This run uses the ASAP7 PDK with modified .lib files. The gates' delay, capacitance and power values were changed, so the results differ from those of the original ASAP7. The other PDK files (.lef, .gds, wire RC) are unchanged.

### config.mk
export PLATFORM = asap7
export DESIGN_NAME = kernel_fetch_ctrl
export DESIGN_NICKNAME = d
export VERILOG_FILES = /design/src/rtl/kernel_fetch_ctrl.sv
export SDC_FILE = /design/constraint.sdc
export NUM_CORES = 1
export LEC_CHECK = 0
export ABC_AREA = 1
export BUFFER_PORTS_ARGS = -buffer_cell BUFx2_ASAP7_75t_R
export CAP_MARGIN = 10
export CORE_MARGIN = 1
export CORE_UTILIZATION = 30
export CORNER = TC
export DETAILED_ROUTE_END_ITERATION = 6
export HOLD_SLACK_MARGIN = 8.0
export PLACE_DENSITY = 0.53
export SLEW_MARGIN = 25
export SYNTH_ARGS = -nofsm -noshare
export SYNTH_HDL_FRONTEND = slang
export SYNTH_SLANG_ARGS = --single-unit
export TC_NLDM_LIB_FILES = /design/modified/asap7sc7p5t_AO_RVT_TT_nldm_211120.lib /design/modified/asap7sc7p5t_INVBUF_RVT_TT_nldm_220122.lib /design/modified/asap7sc7p5t_OA_RVT_TT_nldm_211120.lib /design/modified/asap7sc7p5t_SIMPLE_RVT_TT_nldm_211120.lib /design/modified/asap7sc7p5t_SEQ_RVT_TT_nldm_220123.lib
### constraint.sdc
# times in ps, capacitances in fF
create_clock -name clk -period 4450 [get_ports clk]
set_clock_uncertainty 5 [all_clocks]
set_input_delay 667.5 -clock clk [delete_from_list [all_inputs] [get_ports clk]]
set_output_delay 667.5 -clock clk [all_outputs]
set_load 2 [all_outputs]
### src/rtl/kernel_fetch_ctrl.sv
// kernel_fetch_ctrl: walks a window of kernel-weight ROM addresses across a bank array and
// presents each ROM word slice to the MAC array under valid/ready. The ROM output register
// is the only data stage, so backpressure works by gating the ROM enables.
// Optional feature macro: KFC_REPEAT_EN (adds repeat_count input; the window is replayed
// repeat_count+1 times with no bubble between passes).
module kernel_fetch_ctrl #(
  parameter int unsigned WIDTH  = 16,
  parameter int unsigned DEPTH  = 736,
  parameter int unsigned NUM    = 512,
  parameter int unsigned ADDR_W = 10
) (
  input  logic              clk,
  input  logic              rst,
  input  logic              start,
  input  logic [ADDR_W-1:0] base_addr,
  input  logic [ADDR_W:0]   length,
  input  logic [NUM-1:0]    bank_mask,
`ifdef KFC_REPEAT_EN
  input  logic [7:0]        repeat_count,
`endif
  output logic              busy,
  output logic              done,
  output logic              err,
  output logic [NUM-1:0]    rom_en,
  output logic [ADDR_W-1:0] rom_addr,
  output logic              out_valid,
  input  logic              out_ready
);

  // Reject configurations whose address bus cannot cover a bank.
  if (((2 ** ADDR_W) < DEPTH) || (WIDTH == 0)) begin : g_bad_cfg
    $error("kernel_fetch_ctrl: ADDR_W too small for DEPTH, or WIDTH is zero");
  end

  localparam logic [ADDR_W+1:0] DepthW = (ADDR_W+2)'(DEPTH);
  localparam logic [ADDR_W:0]   RemOne = (ADDR_W+1)'(1);

  typedef enum logic [1:0] {StIdle, StFetch, StDrain} state_e;

  state_e              state_q, state_d;
  logic [ADDR_W-1:0]   addr_q, addr_d;
  logic [ADDR_W:0]     rem_q, rem_d;
  logic [NUM-1:0]      mask_q, mask_d;
  logic                valid_q, valid_d;
  logic                done_q, done_d;
  logic                err_q, err_d;
  logic                issue;
  logic [ADDR_W+1:0]   win_end;
`ifdef KFC_REPEAT_EN
  logic [ADDR_W-1:0]   base_q, base_d;
  logic [ADDR_W:0]     len_q, len_d;
  logic [7:0]          rep_q, rep_d;
  logic [7:0]          pass_q, pass_d;
`endif

  // One past the last word of the requested window, wide enough not to overflow.
  assign win_end = {2'b00, base_addr} + {1'b0, length};

  // Next-state logic: command acceptance, address issue and handshake tracking.
  always_comb begin
    state_d = state_q;
    addr_d  = addr_q;
    rem_d   = rem_q;
    mask_d  = mask_q;
    valid_d = valid_q;
    done_d  = 1'b0;
    err_d   = 1'b0;
    issue   = 1'b0;
`ifdef KFC_REPEAT_EN
    base_d  = base_q;
    len_d   = len_q;
    rep_d   = rep_q;
    pass_d  = pass_q;
`endif
    unique case (state_q)
      StIdle: begin
        if (start) begin
          if (length == '0) begin
            done_d = 1'b1;
          end else if (win_end > DepthW) begin
            err_d = 1'b1;
          end else begin
            addr_d  = base_addr;
            rem_d   = length;
            mask_d  = bank_mask;
            state_d = StFetch;
`ifdef KFC_REPEAT_EN
            base_d  = base_addr;
            len_d   = length;
            rep_d   = repeat_count;
            pass_d  = '0;
`endif
          end
        end
      end
      StFetch: begin
        // Issue only when the ROM output register is free or being drained this cycle.
        issue = !valid_q || out_ready;
        if (issue) begin
          valid_d = 1'b1;
          addr_d  = addr_q + 1'b1;
          rem_d   = rem_q - 1'b1;
          if (rem_q == RemOne) begin
`ifdef KFC_REPEAT_EN
            if (pass_q != rep_q) begin
              pass_d = pass_q + 8'd1;
              addr_d = base_q;
              rem_d  = len_q;
            end else begin
              state_d = StDrain;
            end
`else
            state_d = StDrain;
`endif
          end
        end
      end
      StDrain: begin
        if (valid_q && out_ready) begin
          valid_d = 1'b0;
          done_d  = 1'b1;
          state_d = StIdle;
        end
      end
      default: state_d = StIdle;
    endcase
  end

  // State and datapath registers; reset aborts any command in flight.
  always_ff @(posedge clk or posedge rst) begin
    if (rst) begin
      state_q <= StIdle;
      addr_q  <= '0;
      rem_q   <= '0;
      mask_q  <= '0;
      valid_q <= 1'b0;
      done_q  <= 1'b0;
      err_q   <= 1'b0;
`ifdef KFC_REPEAT_EN
      base_q  <= '0;
      len_q   <= '0;
      rep_q   <= '0;
      pass_q  <= '0;
`endif
    end else begin
      state_q <= state_d;
      addr_q  <= addr_d;
      rem_q   <= rem_d;
      mask_q  <= mask_d;
      valid_q <= valid_d;
      done_q  <= done_d;
      err_q   <= err_d;
`ifdef KFC_REPEAT_EN
      base_q  <= base_d;
      len_q   <= len_d;
      rep_q   <= rep_d;
      pass_q  <= pass_d;
`endif
    end
  end

  // Outputs: enables only on issue cycles so stalled ROMs hold their dout.
  always_comb begin
    busy      = (state_q != StIdle);
    done      = done_q;
    err       = err_q;
    rom_en    = issue ? mask_q : '0;
    rom_addr  = addr_q;
    out_valid = valid_q;
  end

endmodule
### asap7_excerpts/config.mk
# Some lines of asap7/config.mk
# A value set with ?= is a default, which the design's own settings replace.
export DONT_USE_CELLS          = *x1p*_ASAP7* *xp*_ASAP7*
export DONT_USE_CELLS          += SDF* ICG*
export PLACE_DENSITY ?= 0.60
export MIN_ROUTING_LAYER       ?= M2
export MIN_CLK_ROUTING_LAYER   ?= M4
export MAX_ROUTING_LAYER       ?= M7
### asap7_excerpts/tech.lef
# Some lines of asap7/lef/asap7_tech_1x_201209.lef
LAYER M2
  TYPE ROUTING ;
  DIRECTION HORIZONTAL ;
  WIDTH 0.018 ;
  PITCH 0.045 0.036 ;
END M2
LAYER M3
  TYPE ROUTING ;
  DIRECTION VERTICAL ;
  PITCH 0.036 ;
  WIDTH 0.018 ;
END M3
LAYER M4
  TYPE ROUTING ;
  DIRECTION HORIZONTAL ;
  PITCH 0.048 ;
  WIDTH 0.024 ;
END M4
LAYER M5
  TYPE ROUTING ;
  DIRECTION VERTICAL ;
  PITCH 0.048 ;
  WIDTH 0.024 ;
END M5
LAYER M6
  TYPE ROUTING ;
  DIRECTION HORIZONTAL ;
  PITCH 0.064 ;
  WIDTH 0.032 ;
END M6
LAYER M7
  TYPE ROUTING ;
  DIRECTION VERTICAL ;
  PITCH 0.064 ;
  WIDTH 0.032 ;
  TYPE ROUTING ;
  DIRECTION VERTICAL ;
END M7
# Some lines of asap7/lef/asap7sc7p5t_28_R_1x_220121a.lef
SITE asap7sc7p5t
  CLASS CORE ;
  SIZE 0.054 BY 0.270 ;
END asap7sc7p5t
### asap7_excerpts/setRC.tcl
# Some lines of asap7/setRC.tcl
# kohm/um and fF/um, for estimates until the routed wires are extracted.
set_layer_rc -layer M2 -resistance 4.62311E-02 -capacitance 1.84542E-01
set_layer_rc -layer M3 -resistance 3.63251E-02 -capacitance 1.53955E-01
set_layer_rc -layer M4 -resistance 2.03083E-02 -capacitance 1.89434E-01
set_layer_rc -layer M5 -resistance 1.93005E-02 -capacitance 1.71593E-01
set_layer_rc -layer M6 -resistance 1.18619E-02 -capacitance 1.76146E-01
set_layer_rc -layer M7 -resistance 1.25311E-02 -capacitance 1.47030E-01
set_wire_rc -signal -resistance 3.23151E-02 -capacitance 1.73323E-01
set_wire_rc -clock -resistance 5.13971E-02 -capacitance 1.44549E-01
### asap7_excerpts/modified/cells.lib
/* Modified .lib (not the original ASAP7 values) */
/* Excerpt of the modified library that the flow read. It holds, for a selection of cell families,
   the type with the most total area after synthesis of run 1. It also covers part of the worst
   setup path after layout of run 1. Some of that path's arcs have their delay table, with only the
   index points near the path's slews and loads. Further tables are examples, with their first few
   index points only. All files have the units and conditions of the first. Everything else is left
   out. */
/* /design/modified/asap7sc7p5t_AO_RVT_TT_nldm_211120.lib (modified) */
library (asap7sc7p5t_AO_RVT_TT_nldm_211120) {
  delay_model : table_lookup;
  capacitive_load_unit (1,ff);
  leakage_power_unit : "1pW";
  time_unit : "1ps";
  voltage_unit : "1V";
  input_threshold_pct_fall : 50;
  input_threshold_pct_rise : 50;
  nom_voltage : 0.7;
  output_threshold_pct_fall : 50;
  output_threshold_pct_rise : 50;
  slew_lower_threshold_pct_fall : 10;
  slew_lower_threshold_pct_rise : 10;
  slew_upper_threshold_pct_fall : 90;
  slew_upper_threshold_pct_rise : 90;
  lu_table_template (delay_template_7x7_x1) {
    variable_1 : input_net_transition;
    variable_2 : total_output_net_capacitance;
  }
  power_lut_template (power_template_7x7_x1) {
    variable_1 : input_transition_time;
    variable_2 : total_output_net_capacitance;
  }
  cell (AOI21x1_ASAP7_75t_R) {
    area : 0.11664;
    leakage_power () {
      value : 68.5579;
    }
    pin (Y) {
      direction : output;
      function : "(!A1 * !B) + (!A2 * !B)";
      timing () {
        related_pin : "A1";
        timing_sense : negative_unate;
        timing_type : combinational;
        cell_rise (delay_template_7x7_x1) {
          index_1 ("5, 10, 20");
          index_2 ("0.36, 0.72");
          values ( \
            "4.68767, 5.56433", \
            "5.4032, 6.27154", \
            "6.47081, 7.51613" \
          );
        }
      }
      internal_power () {
        related_pin : "B";
        when : "(!A1 * !A2)";
        rise_power (power_template_7x7_x1) {
          index_1 ("5, 10");
          index_2 ("0.36, 0.72");
          values ( \
            "0.144584, 0.146834", \
            "0.14131, 0.144108" \
          );
        }
      }
    }
    pin (A1) {
      direction : input;
      capacitance : 0.923392;
      rise_capacitance : 0.912029;
      fall_capacitance : 0.923392;
    }
    pin (A2) {
      direction : input;
      capacitance : 0.79953;
      rise_capacitance : 0.79953;
      fall_capacitance : 0.798846;
    }
    pin (B) {
      direction : input;
      capacitance : 0.941527;
      rise_capacitance : 0.941527;
      fall_capacitance : 0.939892;
    }
  }
}
/* /design/modified/asap7sc7p5t_INVBUF_RVT_TT_nldm_220122.lib (modified) */
library (asap7sc7p5t_INVBUF_RVT_TT_nldm_211120) {
  lu_table_template (delay_template_7x7_x1) {
    variable_1 : input_net_transition;
    variable_2 : total_output_net_capacitance;
  }
  cell (BUFx24_ASAP7_75t_R) {
    area : 0.4374;
    pin (Y) {
      direction : output;
      function : "A";
      timing () {
        related_pin : "A";
        timing_sense : positive_unate;
        timing_type : combinational;
        cell_rise (delay_template_7x7_x1) {
          index_1 ("80, 160, 320");
          index_2 ("23.04, 46.08, 92.16");
          values ( \
            "41.1602, 46.2638, 55.2996", \
            "52.8282, 58.1493, 67.3186", \
            "67.8455, 73.6529, 83.1126" \
          );
        }
      }
    }
    pin (A) {
      direction : input;
      capacitance : 2.7263;
      rise_capacitance : 2.72574;
      fall_capacitance : 2.7263;
    }
  }
  cell (BUFx2_ASAP7_75t_R) {
    area : 0.0729;
    leakage_power () {
      value : 92.7697;
    }
    pin (Y) {
      direction : output;
      function : "A";
      timing () {
        related_pin : "A";
        timing_sense : positive_unate;
        timing_type : combinational;
        cell_rise (delay_template_7x7_x1) {
          index_1 ("5, 10");
          index_2 ("1.44, 2.88");
          values ( \
            "15.0824, 18.0353", \
            "16.6656, 19.5565" \
          );
        }
      }
    }
    pin (A) {
      direction : input;
      capacitance : 0.619764;
      rise_capacitance : 0.619764;
      fall_capacitance : 0.619707;
    }
  }
  cell (BUFx6f_ASAP7_75t_R) {
    area : 0.1458;
    pin (Y) {
      direction : output;
      function : "A";
      timing () {
        related_pin : "A";
        timing_sense : positive_unate;
        timing_type : combinational;
        cell_rise (delay_template_7x7_x1) {
          index_1 ("160, 320");
          index_2 ("23.04, 46.08");
          values ( \
            "49.1938, 62.781", \
            "60.1959, 73.7092" \
          );
        }
      }
    }
    pin (A) {
      direction : input;
      capacitance : 1.39533;
      rise_capacitance : 1.39396;
      fall_capacitance : 1.39533;
    }
  }
  cell (INVx1_ASAP7_75t_R) {
    area : 0.04374;
    leakage_power () {
      value : 25.0678;
    }
    pin (Y) {
      direction : output;
      function : "!A";
    }
    pin (A) {
      direction : input;
      capacitance : 0.725316;
      rise_capacitance : 0.725316;
      fall_capacitance : 0.724987;
    }
  }
  cell (INVx4_ASAP7_75t_R) {
    area : 0.08748;
    pin (Y) {
      direction : output;
      function : "!A";
      timing () {
        related_pin : "A";
        timing_sense : negative_unate;
        timing_type : combinational;
        cell_rise (delay_template_7x7_x1) {
          index_1 ("20, 40");
          index_2 ("46.08, 92.16");
          values ( \
            "46.5242, 84.8467", \
            "52.8273, 91.4004" \
          );
        }
      }
    }
    pin (A) {
      direction : input;
      capacitance : 2.73365;
      rise_capacitance : 2.73324;
      fall_capacitance : 2.73365;
    }
  }
}
/* /design/modified/asap7sc7p5t_OA_RVT_TT_nldm_211120.lib (modified) */
library (asap7sc7p5t_OA_RVT_TT_nldm_211120) {
  lu_table_template (delay_template_7x7_x1) {
    variable_1 : input_net_transition;
    variable_2 : total_output_net_capacitance;
  }
  cell (OAI21x1_ASAP7_75t_R) {
    area : 0.11664;
    leakage_power () {
      value : 110.667;
    }
    pin (Y) {
      direction : output;
      function : "(!A1 * !A2) + (!B)";
      timing () {
        related_pin : "A1";
        timing_sense : negative_unate;
        timing_type : combinational;
        cell_rise (delay_template_7x7_x1) {
          index_1 ("5, 10");
          index_2 ("0.72, 1.44");
          values ( \
            "7.54207, 9.62242", \
            "8.64948, 10.7507" \
          );
        }
      }
    }
    pin (A1) {
      direction : input;
      capacitance : 1.09015;
      rise_capacitance : 1.09015;
      fall_capacitance : 1.07511;
    }
    pin (A2) {
      direction : input;
      capacitance : 0.933447;
      rise_capacitance : 0.933447;
      fall_capacitance : 0.933374;
    }
    pin (B) {
      direction : input;
      capacitance : 1.22568;
      rise_capacitance : 1.22358;
      fall_capacitance : 1.22568;
    }
  }
}
/* /design/modified/asap7sc7p5t_SIMPLE_RVT_TT_nldm_211120.lib (modified) */
library (asap7sc7p5t_SIMPLE_RVT_TT_nldm_211120) {
  lu_table_template (delay_template_7x7_x1) {
    variable_1 : input_net_transition;
    variable_2 : total_output_net_capacitance;
  }
  power_lut_template (power_template_7x7_x1) {
    variable_1 : input_transition_time;
    variable_2 : total_output_net_capacitance;
  }
  cell (AND3x1_ASAP7_75t_R) {
    area : 0.08748;
    leakage_power () {
      value : 55.418;
    }
    pin (Y) {
      direction : output;
      function : "(A * B * C)";
      timing () {
        related_pin : "A";
        timing_sense : positive_unate;
        timing_type : combinational;
        cell_rise (delay_template_7x7_x1) {
          index_1 ("80, 160");
          index_2 ("0.72, 1.44, 2.88");
          values ( \
            "19.8893, 21.924, 25.4181", \
            "24.8189, 26.9264, 30.4649" \
          );
        }
      }
    }
    pin (A) {
      direction : input;
      capacitance : 0.53078;
      rise_capacitance : 0.530192;
      fall_capacitance : 0.53078;
    }
    pin (B) {
      direction : input;
      capacitance : 0.497714;
      rise_capacitance : 0.497714;
      fall_capacitance : 0.486991;
    }
    pin (C) {
      direction : input;
      capacitance : 0.497061;
      rise_capacitance : 0.497061;
      fall_capacitance : 0.485349;
    }
  }
  cell (MAJx2_ASAP7_75t_R) {
    area : 0.13122;
    leakage_power () {
      value : 129.783;
    }
    pin (Y) {
      direction : output;
      function : "(A * B) + (A * C) + (B * C)";
      timing () {
        related_pin : "A";
        timing_sense : positive_unate;
        timing_type : combinational;
        cell_rise (delay_template_7x7_x1) {
          index_1 ("5, 10, 20");
          index_2 ("1.44, 2.88");
          values ( \
            "11.7755, 13.865", \
            "12.5771, 14.6625", \
            "14.3348, 16.412" \
          );
        }
      }
    }
    pin (A) {
      direction : input;
      capacitance : 0.513951;
      rise_capacitance : 0.513638;
      fall_capacitance : 0.513951;
    }
    pin (B) {
      direction : input;
      capacitance : 0.969831;
      rise_capacitance : 0.962142;
      fall_capacitance : 0.969831;
    }
    pin (C) {
      direction : input;
      capacitance : 0.824749;
      rise_capacitance : 0.824749;
      fall_capacitance : 0.824033;
    }
  }
  cell (NAND2x1_ASAP7_75t_R) {
    area : 0.08748;
    leakage_power () {
      value : 79.3749;
    }
    pin (Y) {
      direction : output;
      function : "(!A) + (!B)";
      timing () {
        related_pin : "A";
        timing_sense : negative_unate;
        timing_type : combinational;
        cell_rise (delay_template_7x7_x1) {
          index_1 ("5, 10, 20");
          index_2 ("0.72, 1.44");
          values ( \
            "10.0658, 12.9411", \
            "11.7297, 14.6994", \
            "15.2782, 18.1919" \
          );
        }
      }
    }
    pin (A) {
      direction : input;
      capacitance : 1.109;
      rise_capacitance : 1.109;
      fall_capacitance : 1.06845;
    }
    pin (B) {
      direction : input;
      capacitance : 1.10917;
      rise_capacitance : 1.1075;
      fall_capacitance : 1.10917;
    }
  }
  cell (NOR2x1_ASAP7_75t_R) {
    area : 0.08748;
    leakage_power () {
      value : 56.6233;
    }
    pin (Y) {
      direction : output;
      function : "(!A * !B)";
      timing () {
        related_pin : "B";
        timing_sense : negative_unate;
        timing_type : combinational;
        cell_fall (delay_template_7x7_x1) {
          index_1 ("5, 10, 20");
          index_2 ("2.88, 5.76");
          values ( \
            "8.52942, 13.9645", \
            "9.53798, 14.9516", \
            "11.5229, 16.9934" \
          );
        }
      }
      internal_power () {
        related_pin : "B";
        rise_power (power_template_7x7_x1) {
          index_1 ("5, 10");
          index_2 ("0.72, 1.44, 2.88");
          values ( \
            "0.193869, 0.197668, 0.200399", \
            "0.187722, 0.193569, 0.195191" \
          );
        }
      }
    }
    pin (A) {
      direction : input;
      capacitance : 1.17159;
      rise_capacitance : 1.12758;
      fall_capacitance : 1.17159;
    }
    pin (B) {
      direction : input;
      capacitance : 1.1901;
      rise_capacitance : 1.1901;
      fall_capacitance : 1.18721;
    }
  }
  cell (OR3x1_ASAP7_75t_R) {
    area : 0.08748;
    leakage_power () {
      value : 53.3447;
    }
    pin (Y) {
      direction : output;
      function : "(A) + (B) + (C)";
      timing () {
        related_pin : "A";
        timing_sense : positive_unate;
        timing_type : combinational;
        cell_rise (delay_template_7x7_x1) {
          index_1 ("5, 10, 20");
          index_2 ("0.72, 1.44");
          values ( \
            "11.309, 13.9102", \
            "12.7333, 15.3297", \
            "15.1771, 17.7797" \
          );
        }
      }
    }
    pin (A) {
      direction : input;
      capacitance : 0.745301;
      rise_capacitance : 0.745301;
      fall_capacitance : 0.742659;
    }
    pin (B) {
      direction : input;
      capacitance : 0.696858;
      rise_capacitance : 0.682596;
      fall_capacitance : 0.696858;
    }
    pin (C) {
      direction : input;
      capacitance : 0.697218;
      rise_capacitance : 0.681626;
      fall_capacitance : 0.697218;
    }
  }
  cell (TIEHIx1_ASAP7_75t_R) {
    area : 0.04374;
    leakage_power () {
      value : 0.491026;
    }
    pin (H) {
      direction : output;
      function : "1";
    }
  }
  cell (XOR2x2_ASAP7_75t_R) {
    area : 0.16038;
    leakage_power () {
      value : 157.935;
    }
    pin (Y) {
      direction : output;
      function : "(A * !B) + (!A * B)";
      timing () {
        related_pin : "A";
        timing_sense : positive_unate;
        timing_type : combinational;
        when : "!B";
        cell_rise (delay_template_7x7_x1) {
          index_1 ("5, 10, 20");
          index_2 ("1.44, 2.88, 5.76");
          values ( \
            "14.5583, 17.0273, 21.2588", \
            "15.3207, 17.788, 22.0195", \
            "16.7343, 19.1901, 23.4068" \
          );
        }
      }
    }
    pin (A) {
      direction : input;
      capacitance : 0.828753;
      rise_capacitance : 0.755232;
      fall_capacitance : 0.828753;
    }
    pin (B) {
      direction : input;
      capacitance : 0.874828;
      rise_capacitance : 0.874828;
      fall_capacitance : 0.867903;
    }
  }
}
/* /design/modified/asap7sc7p5t_SEQ_RVT_TT_nldm_220123.lib (modified) */
library (asap7sc7p5t_SEQ_RVT_TT_nldm_220123) {
  lu_table_template (delay_template_7x7) {
    variable_1 : input_net_transition;
    variable_2 : total_output_net_capacitance;
  }
  power_lut_template (passive_power_template_7x1) {
    variable_1 : input_transition_time;
  }
  cell (DFFASRHQNx1_ASAP7_75t_R) {
    area : 0.37908;
    leakage_power () {
      value : 150.049;
    }
    pin (QN) {
      direction : output;
      function : "IQN";
      timing () {
        related_pin : "CLK";
        timing_sense : non_unate;
        timing_type : rising_edge;
        cell_rise (delay_template_7x7) {
          index_1 ("5, 10, 20");
          index_2 ("0.72, 1.44");
          values ( \
            "46.1574, 50.8253", \
            "47.7096, 52.376", \
            "50.7295, 55.4115" \
          );
        }
      }
    }
    pin (CLK) {
      direction : input;
      capacitance : 0.523076;
      rise_capacitance : 0.523076;
      fall_capacitance : 0.521038;
      internal_power () {
        when : "(!D * !RESETN * !SETN * !QN)";
        rise_power (passive_power_template_7x1) {
          index_1 ("5, 10");
          values ( \
            "0.149528, 0.1479" \
          );
        }
      }
    }
    pin (D) {
      direction : input;
      capacitance : 0.634697;
      rise_capacitance : 0.634697;
      fall_capacitance : 0.631393;
    }
    pin (RESETN) {
      direction : input;
      capacitance : 0.835963;
      rise_capacitance : 0.835963;
      fall_capacitance : 0.833176;
    }
    pin (SETN) {
      direction : input;
      capacitance : 1.21978;
      rise_capacitance : 1.21728;
      fall_capacitance : 1.21978;
    }
    ff (IQN,IQNN) {
      clear : "!SETN";
      clocked_on : "CLK";
      next_state : "!D";
      preset : "!RESETN";
    }
  }
}
Results with the modified .lib:
# Use of the excerpt's cells after synthesis of run 1
# synth_cells_by_type
cell	count	total_area_um2
DFFASRHQNx1	538	203.945
AOI21x1	572	66.718
NOR2x1	544	47.589
INVx1	1077	47.108
AND3x1	531	46.452
BUFx2	190	13.851
XOR2x2	15	2.406
OAI21x1	6	0.700
BUFx6f	3	0.437
MAJx2	3	0.394
NAND2x1	3	0.262
OR3x1	2	0.175
TIEHIx1	1	0.044
other types (17)	109	10.775
all cells	3594	440.855

# Worst setup path after layout of run 1, arc by arc
# Loads are pin plus wire capacitance. Wire resistance can move a delay away from a plain table lookup.
# layout_launch
kind	input to output
port_arrival_ps	667.5
# layout_path_arcs
cell	arc	edge_in_out	wire_delay_in_ps	in_slew_ps	load_cap_fF	arc_delay_ps
BUFx2	A->Y	rise->rise	0.2	0.5	2.70	16.2
NOR2x1	B->Y	rise->fall	0.4	14.3	4.25	12.6
INVx4	A->Y	fall->rise	0.7	23.1	60.81	30.2
BUFx6f	A->Y	rise->rise	41.1	175.9	39.03	42.5
BUFx24	A->Y	rise->rise	40.3	136.7	52.99	47.7
BUFx3	A->Y	rise->rise	44.9	143.1	40.17	72.3
BUFx3	A->Y	rise->rise	25.1	139.9	48.50	83.0
AND3x1	A->Y	rise->rise	21.9	155.3	0.81	24.8
BUFx2	A->Y	rise->rise	0.1	8.8	2.34	18.0
# layout_capture
arrival_ps	1189.6
required_time_ps	3777.5
slack_ps	2587.9

Results with the modified .lib:
==> PnR_summary.wiki, run 1 <==
{| class="wikitable"
! Metric !! Value
|-
| Outcome || finished clean
|-
| Via count of the routed design || 34580
|-
| Clk Latency, worst-skew pair || approximately 98 ps
|-
| Area grow syn2layout || 26.49%
|-
| Worst Tran Pin Value || 243.3 ps
|-
| Max IR drop VDD || 0.0009188 V
|-
| Router iterations before antenna repair || 5
|-
| Clock tree from TritonCTS || done
|-
| Clock buffer count from CTS || 31
|-
| Vias in the first global route || 30820
|-
| Fraction of final layout cells sized beyond drive strength 1 || 0.2399
|-
| Total Routing Usage GR || 0.09704
|-
| Kind of end point of the critical path || primary output
|-
| Buffers on Ports || 1062
|-
| Max FO, Critical Path || 81
|-
| Tightest hold margin || 48.95 ps
|-
| Ratio of total power to cell area || 1190 mW/mm²
|-
| Utilization after layout || 0.3826
|-
| Total setup buffers inserted after CTS || 0
|-
| Final Critical Period || 1862 ps
|-
| Element type at the critical path start || input port
|-
| Static leakage || about 220 nW
|-
| Remaining routing DRC violations || 0
|-
| Maximum number of pins on one net before global-route repair || 147
|-
| Unrepaired setup endpoints after global routing || false
|-
| Top cells by area, synth || DFFASRHQNx1, AOI21x1, NOR2x1
|-
| Via density per instance || 6.391
|-
| Post-cts hold buffer count || 0
|-
| Number of distinct library cell variants in the gate-level netlist after synthesis || 30
|-
| DR WL M3 || between 5 and 6 mm
|-
| Total length of routed wires || 13.71 mm
|-
| Global-route wire length before repair || 19.41 mm
|-
| Sum of internal, switching and leakage power || 663.5 µW
|-
| Headroom to the max-slew limit || 0.2397
|-
| Post-synth design cell area || 440.9 µm²
|-
| Hold violation total from the final report || 0
|-
| Detail Route Antenna Nets || 0
|-
| Share of Yosys cell area claimed by the top area cell type || 0.4626
|-
| Setup tns final || 0 ps
|-
| Antenna Cells || 0
|-
| Maximum frequency from static timing analysis || 0.5370 GHz
|-
| Required @ worst endpoint || 3778 ps
|-
| Height of the chip || 40.33 µm
|-
| Overall die area || 0.001627 mm²
|-
| Wire length on M2 || 4.880 mm
|-
| Most frequent standard cell in the layout excluding fill and tap cells || INVx1
|-
| Count of boundary I/O pins || around 1100
|-
| Average instance area after synthesis || between 0.1 and 0.15 µm²
|-
| Die extent in x || 40.33 µm
|-
| Cell Rows || 141
|-
| Number of violations of the max-capacitance limit || 0
|-
| Share of the yosys chip area belonging to registers || 0.4626
|-
| Hold Crit Class || reg2reg
|-
| Final net count || between 5000 and 6000
|-
| Buffer cell driving the clock tree root || BUFx8
|-
| Maximum clock path buffer count || 3
|-
| Weighted congestion reported at the end of routability-driven placement || between 0.6 and 0.7
|-
| Post-DP HPWL || 10.76 mm
|-
| WL/cell || about 2.5 µm
|-
| Overflow after GRT || 0
|-
| Placeable core region || 0.001458 mm²
|-
| Final setup violation count || 0
|-
| Count of pins over their slew limit || 0
|-
| Register bit total from synthesis || 538
|-
| WL M4 || 1.653 mm
|-
| Clock-pin slew reported for the worst setup and hold paths after clock tree synthesis || approximately 16 ps
|-
| Place WS || 2672 ps
|-
| Number of DRC markers in iteration 0 || 683
|-
| Crit share post-route || 0.4184
|-
| Count of cells resized by post-cts repair || 0
|-
| Number of instances in the synthesized netlist || between 3000 and 4000
|-
| Leading cell types in the layout, fill and taps excluded || INVx1, BUFx2, AOI21x1
|-
| Yosys warning count || 1
|-
| Crit path arrival time || 1190 ps
|-
| # clock sinks || 538
|-
| Crit Path Category || in2out
|-
| Starting density of the core || 0.3025
|-
| H-tree level count || 1
|-
| Setup ws final || roughly 2600 ps
|-
| Leading area contributor after synthesis || DFFASRHQNx1
|}
==> routing by layer <==
layer,up-vias,track usage
M7,-,0
M6,0,0
M5,4,0.04883
M4,749,0.04755
M3,2162,0.1780
M2,18660,0.2084
M1,13000,-
==> state kept, by name, summed over array words and instances, names as in the netlist <==
name and cells:
mask_q 512, done 1, err 1, rom_addr 10, out_valid 1, state_q 2, rem_q 11
==> path summary, 6_finish.rpt <==
kind                       depth (start not counted)        start          end  slack, ps
setup / recovery                                   9    out_ready   rom_en[72]       2588
setup reg to reg                                  10   state_q[0]   mask_q[94]       3875
hold / removal                                     3  mask_q[486]  mask_q[486]         49
min in group asynchronous                          2          rst   mask_q[12]        579
max in group asynchronous                          7          rst  mask_q[141]       3452
hold reg to reg                                    3  mask_q[486]  mask_q[486]         49
==> per-stage QoR <==
stage          cell area, µm²  std cells
6_report                557.6       5410
5_1_grt                 557.6       5410
4_1_cts                 551.8       5396
3_5_place_dp            538.4       5342
3_3_place_gp            537.8       5340
2_1_floorplan           464.3       4131
==> power by group <==
group	total (mW)	internal (mW)	switching, mW
Sequential	0.169	0.144	0.0253
Combinational	0.400	0.137	0.263
Clock	0.0944	0.0356	0.0588
Total	0.664	0.316	0.347
==> cells by family after synthesis <==
family | after synthesis | share of synthesized area
flip-flops | 538 | 0.4626
adder cells (fa/ha/maj) | 4 | 0.001356
XOR/XNOR | 19 | 0.006945
AO/OA/AOI/OAI | 616 | 0.1618
buffers and inverters | 1313 | 0.1479
AND/OR/NAND/NOR | 1103 | 0.2193
other | 1 | 0.00009922
==> final cells by class <==
type / instances / area (µm²)
multi-input cells: 1742 / 171.7
flip-flops and latches: 538 / 203.9
tie cells: 538 / 23.53
clock buffers: 45 / 12.13
repair buffers: 1108 / 87.63
clock inverters: 9 / 1.268
fillers: 7777 / 899.9
inverters: 1077 / 47.20
well taps: 353 / 10.29
==> worst max-delay path, cell delays in order <==
cell and delay, ps:
BUFx2 16, NOR2x1 13, INVx4 30, BUFx6f 43, BUFx24 48, BUFx3 72
BUFx3 83, AND3x1 25, BUFx2 18
==> cell usage after synthesis <==
library cell,n
INVx1,1077
AOI21x1,572
NOR2x1,544
DFFASRHQNx1,538
AND3x1,531
BUFx2,190
BUFx3,41
AO21x1,24
AND2x2,17
XOR2x2,15
OA21x2,6
OAI21x1,6
AND5x1,3
BUFx6f,3
MAJx2,3
NAND2x1,3
XNOR2x2,3
AND4x1,2
AO22x1,2
BUFx4f,2
OA22x2,2
OR3x1,2
AO31x2,1
AOI22x1,1
FAx1,1
NOR2x2,1
OA211x2,1
OAI22x1,1
TIEHIx1,1
XNOR2x1,1
(Power assumes the default switching activity.)
==> inputs of run 2 (changes only) <==
==> constraint.sdc (replaced) <==
# times in ps, capacitances in fF
create_clock -name clk -period 1790 [get_ports clk]
set_clock_uncertainty 5 [all_clocks]
set_input_delay 268.5 -clock clk [delete_from_list [all_inputs] [get_ports clk]]
set_output_delay 268.5 -clock clk [all_outputs]
set_load 2 [all_outputs]
Results with the modified .lib:
==> PnR_summary.wiki, run 2 (synthesized netlist as in run 1, its figures left out) <==
{| class="wikitable"
! Metric !! Value
|-
| Outcome || finished clean
|-
| Placeable core region || 0.001458 mm² (unchanged)
|-
| Cell type group with the largest total delay on the critical path || buffers and inverters
|-
| Final Critical Period || approximately 930 ps
|-
| Number of buffers and inverters on the critical path || 5 (-2)
|-
| Unrepaired setup endpoints after global routing || false
|-
| Placed Cells || 5340 (-0.037%)
|-
| Count of cells resized by post-cts repair || 0 (unchanged)
|-
| Setup tns final || 0 ps (unchanged)
|-
| Hold violation total from the final report || 0 (unchanged)
|-
| Weighted congestion reported at the end of routability-driven placement || 0.5922 (-1.4%)
|-
| Via density per instance || 6.369 (-0.35%)
|-
| Clock buffer count from CTS || 31 (unchanged)
|-
| Router iterations before antenna repair || 4 (-1)
|-
| Clock-pin slew reported for the worst setup and hold paths after clock tree synthesis || 17 ps (about the same)
|-
| Vias in the first global route || 30950 (+0.40%)
|-
| Post-cts hold buffer count || 0 (unchanged)
|-
| Count of boundary I/O pins || 1063 (unchanged)
|-
| Antenna Cells || 0 (unchanged)
|-
| Fraction of final layout cells sized beyond drive strength 1 || 0.2391 (-0.0007523)
|-
| Crit path arrival time || 658 ps (-531 ps)
|-
| Crit Path Category || in2out
|-
| Cell occurring most often along the worst timing path || BUFx2
|-
| Final setup violation count || 0 (unchanged)
|-
| Hold Crit Class || reg2reg
|-
| Cell Rows || 141 (unchanged)
|-
| Worst path max stage delay || 81 ps (-2 ps)
|-
| Number of violations of the max-capacitance limit || 0 (unchanged)
|-
| Total setup buffers inserted after CTS || 0 (unchanged)
|-
| Crit share post-route || 0.5206
|-
| Global-route wire length before repair || 19.34 mm (-0.37%)
|-
| Non-filler instance count after layout || 5405 (-0.092%)
|-
| Die extent in x || 40.33 µm (unchanged)
|-
| Maximum clock path buffer count || 3 (unchanged)
|-
| Total Routing Usage GR || 0.09644 (-0.0005992)
|-
| Highest-delay cell along the critical path || BUFx3
|-
| H-tree level count || 1 (unchanged)
|-
| Sum of internal, switching and leakage power || 1.643 mW (+150%)
|-
| Register with the most flip-flops || mask_q
|-
| Remaining routing DRC violations || 0 (unchanged)
|-
| Dpl cell area || 537.8 µm² (-0.11%)
|-
| Required @ worst endpoint || 1517 ps (-2261 ps)
|-
| Leading cell types in the layout, fill and taps excluded || INVx1, BUFx2, AOI21x1
|-
| Max FO, Critical Path || 116 (+43%)
|-
| Headroom to the max-slew limit || 0.08879 (-0.1509)
|-
| Cell-by-cell trace of the critical path || BUFx2 > NOR2x1 > INVx4 > BUFx3 > BUFx6f > AND3x1 > BUFx2
|-
| Starting density of the core || 0.3025 (unchanged)
|-
| Element type at the critical path start || input port
|-
| Count of pins over their slew limit || 0 (unchanged)
|-
| Static leakage || 216.8 nW (-0.51%)
|-
| Overflow after GRT || 0 (unchanged)
|-
| Maximum frequency from static timing analysis || about 1.1 GHz
|-
| Area grow syn2layout || 26.06%
|-
| Worst Tran Pin Value || 291.6 ps (+48.29 ps)
|-
| Via count of the routed design || 34430 (-0.44%)
|-
| Kind of end point of the critical path || primary output
|-
| Maximum number of pins on one net before global-route repair || 160 (+8.8%)
|-
| Flip-flop count of the largest register, all copies and words added || 512 (unchanged)
|-
| Height of the chip || 40.33 µm (unchanged)
|-
| WL/cell || 2.527 µm (-0.27%)
|-
| # clock sinks || 538 (unchanged)
|-
| Most frequent standard cell in the layout excluding fill and tap cells || INVx1
|-
| Max IR drop VDD || 0.001864 V (+100%)
|-
| Overall die area || 0.001627 mm² (unchanged)
|-
| Buffers on Ports || 1062 (unchanged)
|-
| Final net count || 5570 (-0.072%)
|-
| Detail Route Antenna Nets || 0 (unchanged)
|-
| Post-DP HPWL || 10.68 mm (-0.71%)
|-
| Clk Latency, worst-skew pair || 98 ps (about the same)
|-
| Post-route design area || 555.8 µm² (-0.34%)
|-
| Buffer cell driving the clock tree root || BUFx8
|-
| Number of DRC markers in iteration 0 || 612 (-10%)
|-
| Total length of routed wires || 13.66 mm (-0.36%)
|-
| Clock tree from TritonCTS || done
|-
| Ratio of total power to cell area || 2957 mW/mm² (+150%)
|}
[run 2: changes by cell type in the layout (fill, tap and decap cells not counted)]
| cell | delta |
|---|---|
| BUFx6f | -7 |
| BUFx24 | -5 |
| BUFx16f | +4 |
| BUFx3 | +3 |
| BUFx2 | +2 |
| BUFx8 | +2 |
| INVx5 | -2 |
| BUFx10 | -1 |
| CKINVDCx6p67 | -1 |
| INVx3 | -1 |
| INVx6 | +1 |
[run 2: tightest hold or removal path, cell delays in order (launching register included)]
cell         delay, ps
DFFASRHQNx1         48
INVx1               10
NOR2x1               6
AOI21x1              4
[run 2: final timing paths]
path                                   from           to  slack [ps]  depth (start not counted)
worst max-delay path              out_ready  rom_en[133]         858                          7
worst min-delay path            mask_q[167]  mask_q[167]          49                          3
worst min register to register  mask_q[167]  mask_q[167]          49                          3
worst max register to register   state_q[0]  mask_q[275]        1240                          9
max in group asynchronous               rst  mask_q[192]        1280                          5
min in group asynchronous               rst  mask_q[405]         173                          2
[run 2: power by group]
part / leakage [nW] / switching (mW) / internal [mW]
Clock: 13.5 / 0.145 / 0.0893
Sequential: 51.7 / 0.0629 / 0.358
Combinational: 152 / 0.651 / 0.337
Total: 217 / 0.858 / 0.785
[run 2: area by class of cell]
| class | instances | area (µm²) |
|---|---|---|
| sequential | 538 | 203.9 |
| timing repair buffer | 1104 | 85.93 |
| tie | 538 | 23.53 |
| clock buffer | 47 | 12.45 |
| inverter | 1077 | 47.20 |
| tap | 353 | 10.29 |
| clock inverter | 6 | 0.7582 |
| multi-input combinational | 1742 | 171.7 |
| fill | 7815 | 901.8 |
[run 2: routing by layer]
layer	GRT usage	wire (µm)	vias up
M7	0	0	-
M3	0.1745	5866	2124
M1	-	-	12990
M4	0.04635	1652	756
M2	0.2101	4885	18550
M5	0.04937	1252	4
M6	0	0	0
[run 2: metrics by stage]
step | worst slack [ps] | util | hold WS, ps
after floorplan | 83.99 | - | 48.43
after global placement | 870.0 | 0.3689 | 49.13
after detailed placement | 860.3 | 0.3690 | 49.41
after CTS | 860.2 | 0.3780 | 49.21
after global routing | 853.5 | 0.3813 | 50.28
final | 858.2 | 0.3813 | 48.99
==> inputs of run 3 (changes only) <==
==> constraint.sdc (replaced) <==
# times in ps, capacitances in fF
create_clock -name clk -period 900 [get_ports clk]
set_clock_uncertainty 5 [all_clocks]
set_input_delay 135 -clock clk [delete_from_list [all_inputs] [get_ports clk]]
set_output_delay 135 -clock clk [all_outputs]
set_load 2 [all_outputs]
Results with the modified .lib:
==> PnR_summary.wiki, run 3 (synthesized netlist as in run 1, its figures left out) <==
{| class="wikitable"
! Metric !! Value
|-
| Hold violation total from the final report || 0 (unchanged)
|-
| Via count of the routed design || 34490 (+0.19%)
|-
| WL/cell || 2.524 µm (-0.10%)
|-
| Clock Power Share || 0.150 (+0.008)
|-
| Overall die area || 0.001627 mm² (unchanged)
|-
| Net switching power figure || 1.728 mW (+100%)
|-
| Sequential Power Share || 0.255 (about the same)
|-
| Crit path arrival time || 431 ps (-228 ps)
|-
| Utilization after layout || 0.3820 (+0.0007500)
|-
| Buffer cell driving the clock tree root || BUFx8
|-
| Max IR drop VDD || 0.002792 V (+50%)
|-
| Crit Path Category || reg2out
|-
| Unrepaired setup endpoints after global routing || false
|-
| Flip-flop count of the largest register, all copies and words added || 512 (unchanged)
|-
| Outcome || finished clean
|-
| Detail Route Antenna Nets || 0 (unchanged)
|-
| Weighted congestion reported at the end of routability-driven placement || 0.5704 (-3.7%)
|-
| Maximum frequency from static timing analysis || 1.752 GHz
|-
| Height of the chip || 40.33 µm (unchanged)
|-
| H-tree level count || 1 (unchanged)
|-
| Switch share || 0.5250 (+0.002683)
|-
| Worst Tran Pin Value || 247.2 ps (-44.34 ps)
|-
| Leading cell types in the layout, fill and taps excluded || INVx1, BUFx2, AOI21x1
|-
| Count of boundary I/O pins || 1063 (unchanged)
|-
| Area grow syn2layout || 26.31%
|-
| Overflow after GRT || 0 (unchanged)
|-
| Die extent in x || 40.33 µm (unchanged)
|-
| Clock-pin slew reported for the worst setup and hold paths after clock tree synthesis || 19 ps (+2 ps)
|-
| Setup tns final || 0 ps (unchanged)
|-
| Remaining routing DRC violations || 0 (unchanged)
|-
| Placeable core region || 0.001458 mm² (unchanged)
|-
| Required @ worst endpoint || 760 ps (-756 ps)
|-
| Total setup buffers inserted after CTS || 0 (unchanged)
|-
| Via density per instance || 6.369 (about the same)
|-
| Clock tree from TritonCTS || done
|-
| Register with the most flip-flops || mask_q
|-
| Router iterations before antenna repair || 4 (unchanged)
|-
| Portion of total power attributed to combinational logic || 0.595 (-0.006)
|-
| Total length of routed wires || 13.67 mm (about the same)
|-
| Sum of internal, switching and leakage power || 3.291 mW (+100%)
|-
| Headroom to the max-slew limit || 0.2274 (+0.1386)
|-
| Static leakage || 216.9 nW (about the same)
|-
| Total Routing Usage GR || 0.09651 (about the same)
|-
| Number of DRC markers in iteration 0 || 742 (+21%)
|-
| Post-cts hold buffer count || 0 (unchanged)
|-
| Count of pins over their slew limit || 0 (unchanged)
|-
| Cell Rows || 141 (unchanged)
|-
| Global-route wire length before repair || 19.38 mm (+0.21%)
|-
| Element type at the critical path start || flip-flop
|-
| Hold Crit Class || in2async
|-
| Buffers on Ports || 1062 (unchanged)
|-
| Crit share post-route || 0.6340
|-
| Number of violations of the max-capacitance limit || 0 (unchanged)
|-
| Maximum clock path buffer count || 3 (unchanged)
|-
| Most frequent standard cell in the layout excluding fill and tap cells || INVx1
|-
| Fraction of final layout cells sized beyond drive strength 1 || 0.2406 (+0.001503)
|-
| # clock sinks || 538 (unchanged)
|-
| Maximum number of pins on one net before global-route repair || 194 (+21%)
|-
| Antenna Cells || 0 (unchanged)
|-
| Design internal power || 1.563 mW (+99%)
|-
| Final net count || 5575 (+0.090%)
|-
| Ratio of total power to cell area || 5910 mW/mm² (+100%)
|-
| Clk Latency, worst-skew pair || 98 ps (about the same)
|-
| Starting density of the core || 0.3025 (unchanged)
|-
| Vias in the first global route || 31300 (+1.2%)
|-
| Post-DP HPWL || 10.54 mm (-1.3%)
|-
| Final setup violation count || 0 (unchanged)
|-
| Clock buffer count from CTS || 31 (unchanged)
|-
| Max FO, Critical Path || 101 (-13%)
|-
| Kind of end point of the critical path || primary output
|-
| Final Critical Period || 570.6 ps
|-
| Count of cells resized by post-cts repair || 0 (unchanged)
|}
-- run 3: per-layer routing --
layer | GRT usage | up-vias | part of all wire | routed length (µm)
M1 | - | 13010 | - | -
M2 | 0.2076 | 18580 | 0.35 | 4786
M3 | 0.1748 | 2164 | 0.43 | 5856
M4 | 0.05081 | 732 | 0.13 | 1810
M5 | 0.04744 | 2 | 0.089 | 1215
M6 | 0 | 0 | 0 | 0
M7 | 0 | - | 0 | 0
-- run 3: stage by stage --
| step | setup WS [ps] | instances | hold slack, ps | instance area (µm²) |
|---|---|---|---|---|
| after floorplan | 50.07 | 4131 | 48.43 | 464.4 |
| after global placement | 363.5 | 5347 | 49.18 | 538.7 |
| after detailed placement | 356.8 | 5348 | 49.48 | 538.9 |
| after CTS | 351.1 | 5406 | 13.86 | 553.2 |
| after global routing | 318.3 | 5415 | 18.68 | 556.9 |
| final | 329.4 | 5415 | 27.87 | 556.9 |
-- run 3: layout make-up --
type / count / area [µm²]
Clock inverter: 15 / 1.939
Tie cell: 538 / 23.53
Multi-Input combinational cell: 1742 / 171.7
Timing Repair Buffer: 1109 / 85.91
Inverter: 1077 / 47.25
Fill cell: 7683 / 900.7
Sequential cell: 538 / 203.9
Tap cell: 353 / 10.29
Clock buffer: 43 / 12.33
-- run 3: power groups by stage --
stage                     Combinational, mW  Sequential (mW)  Clock [mW]
after global placement                 1.95            0.846           0
after CTS                              1.97            0.840       0.504
after detailed placement               1.96            0.849           0
final                                  1.96            0.838       0.495
after floorplan                        1.50            0.843           0
after global routing                   2.08            0.854       0.524
-- run 3: final timing paths --
path | slack (ps) | end | cells past startpoint | from
min | 28 | mask_q[402] | 2 | rst
max | 329 | rom_en[135] | 5 | out_valid
max reg2reg | 444 | mask_q[450] | 9 | state_q[0]
min in group clk | 33 | mask_q[218] | 3 | bank_mask[218]
max in group asynchronous | 601 | mask_q[67] | 5 | rst
min reg2reg | 49 | mask_q[51] | 3 | mask_q[51]
-- run 3: critical path, stage by stage, from the launching register on --
cell and delay [ps]:
DFFASRHQNx1 64, NOR2x1 18, INVx4 56, BUFx6f 51, AND3x1 29, BUFx2 19
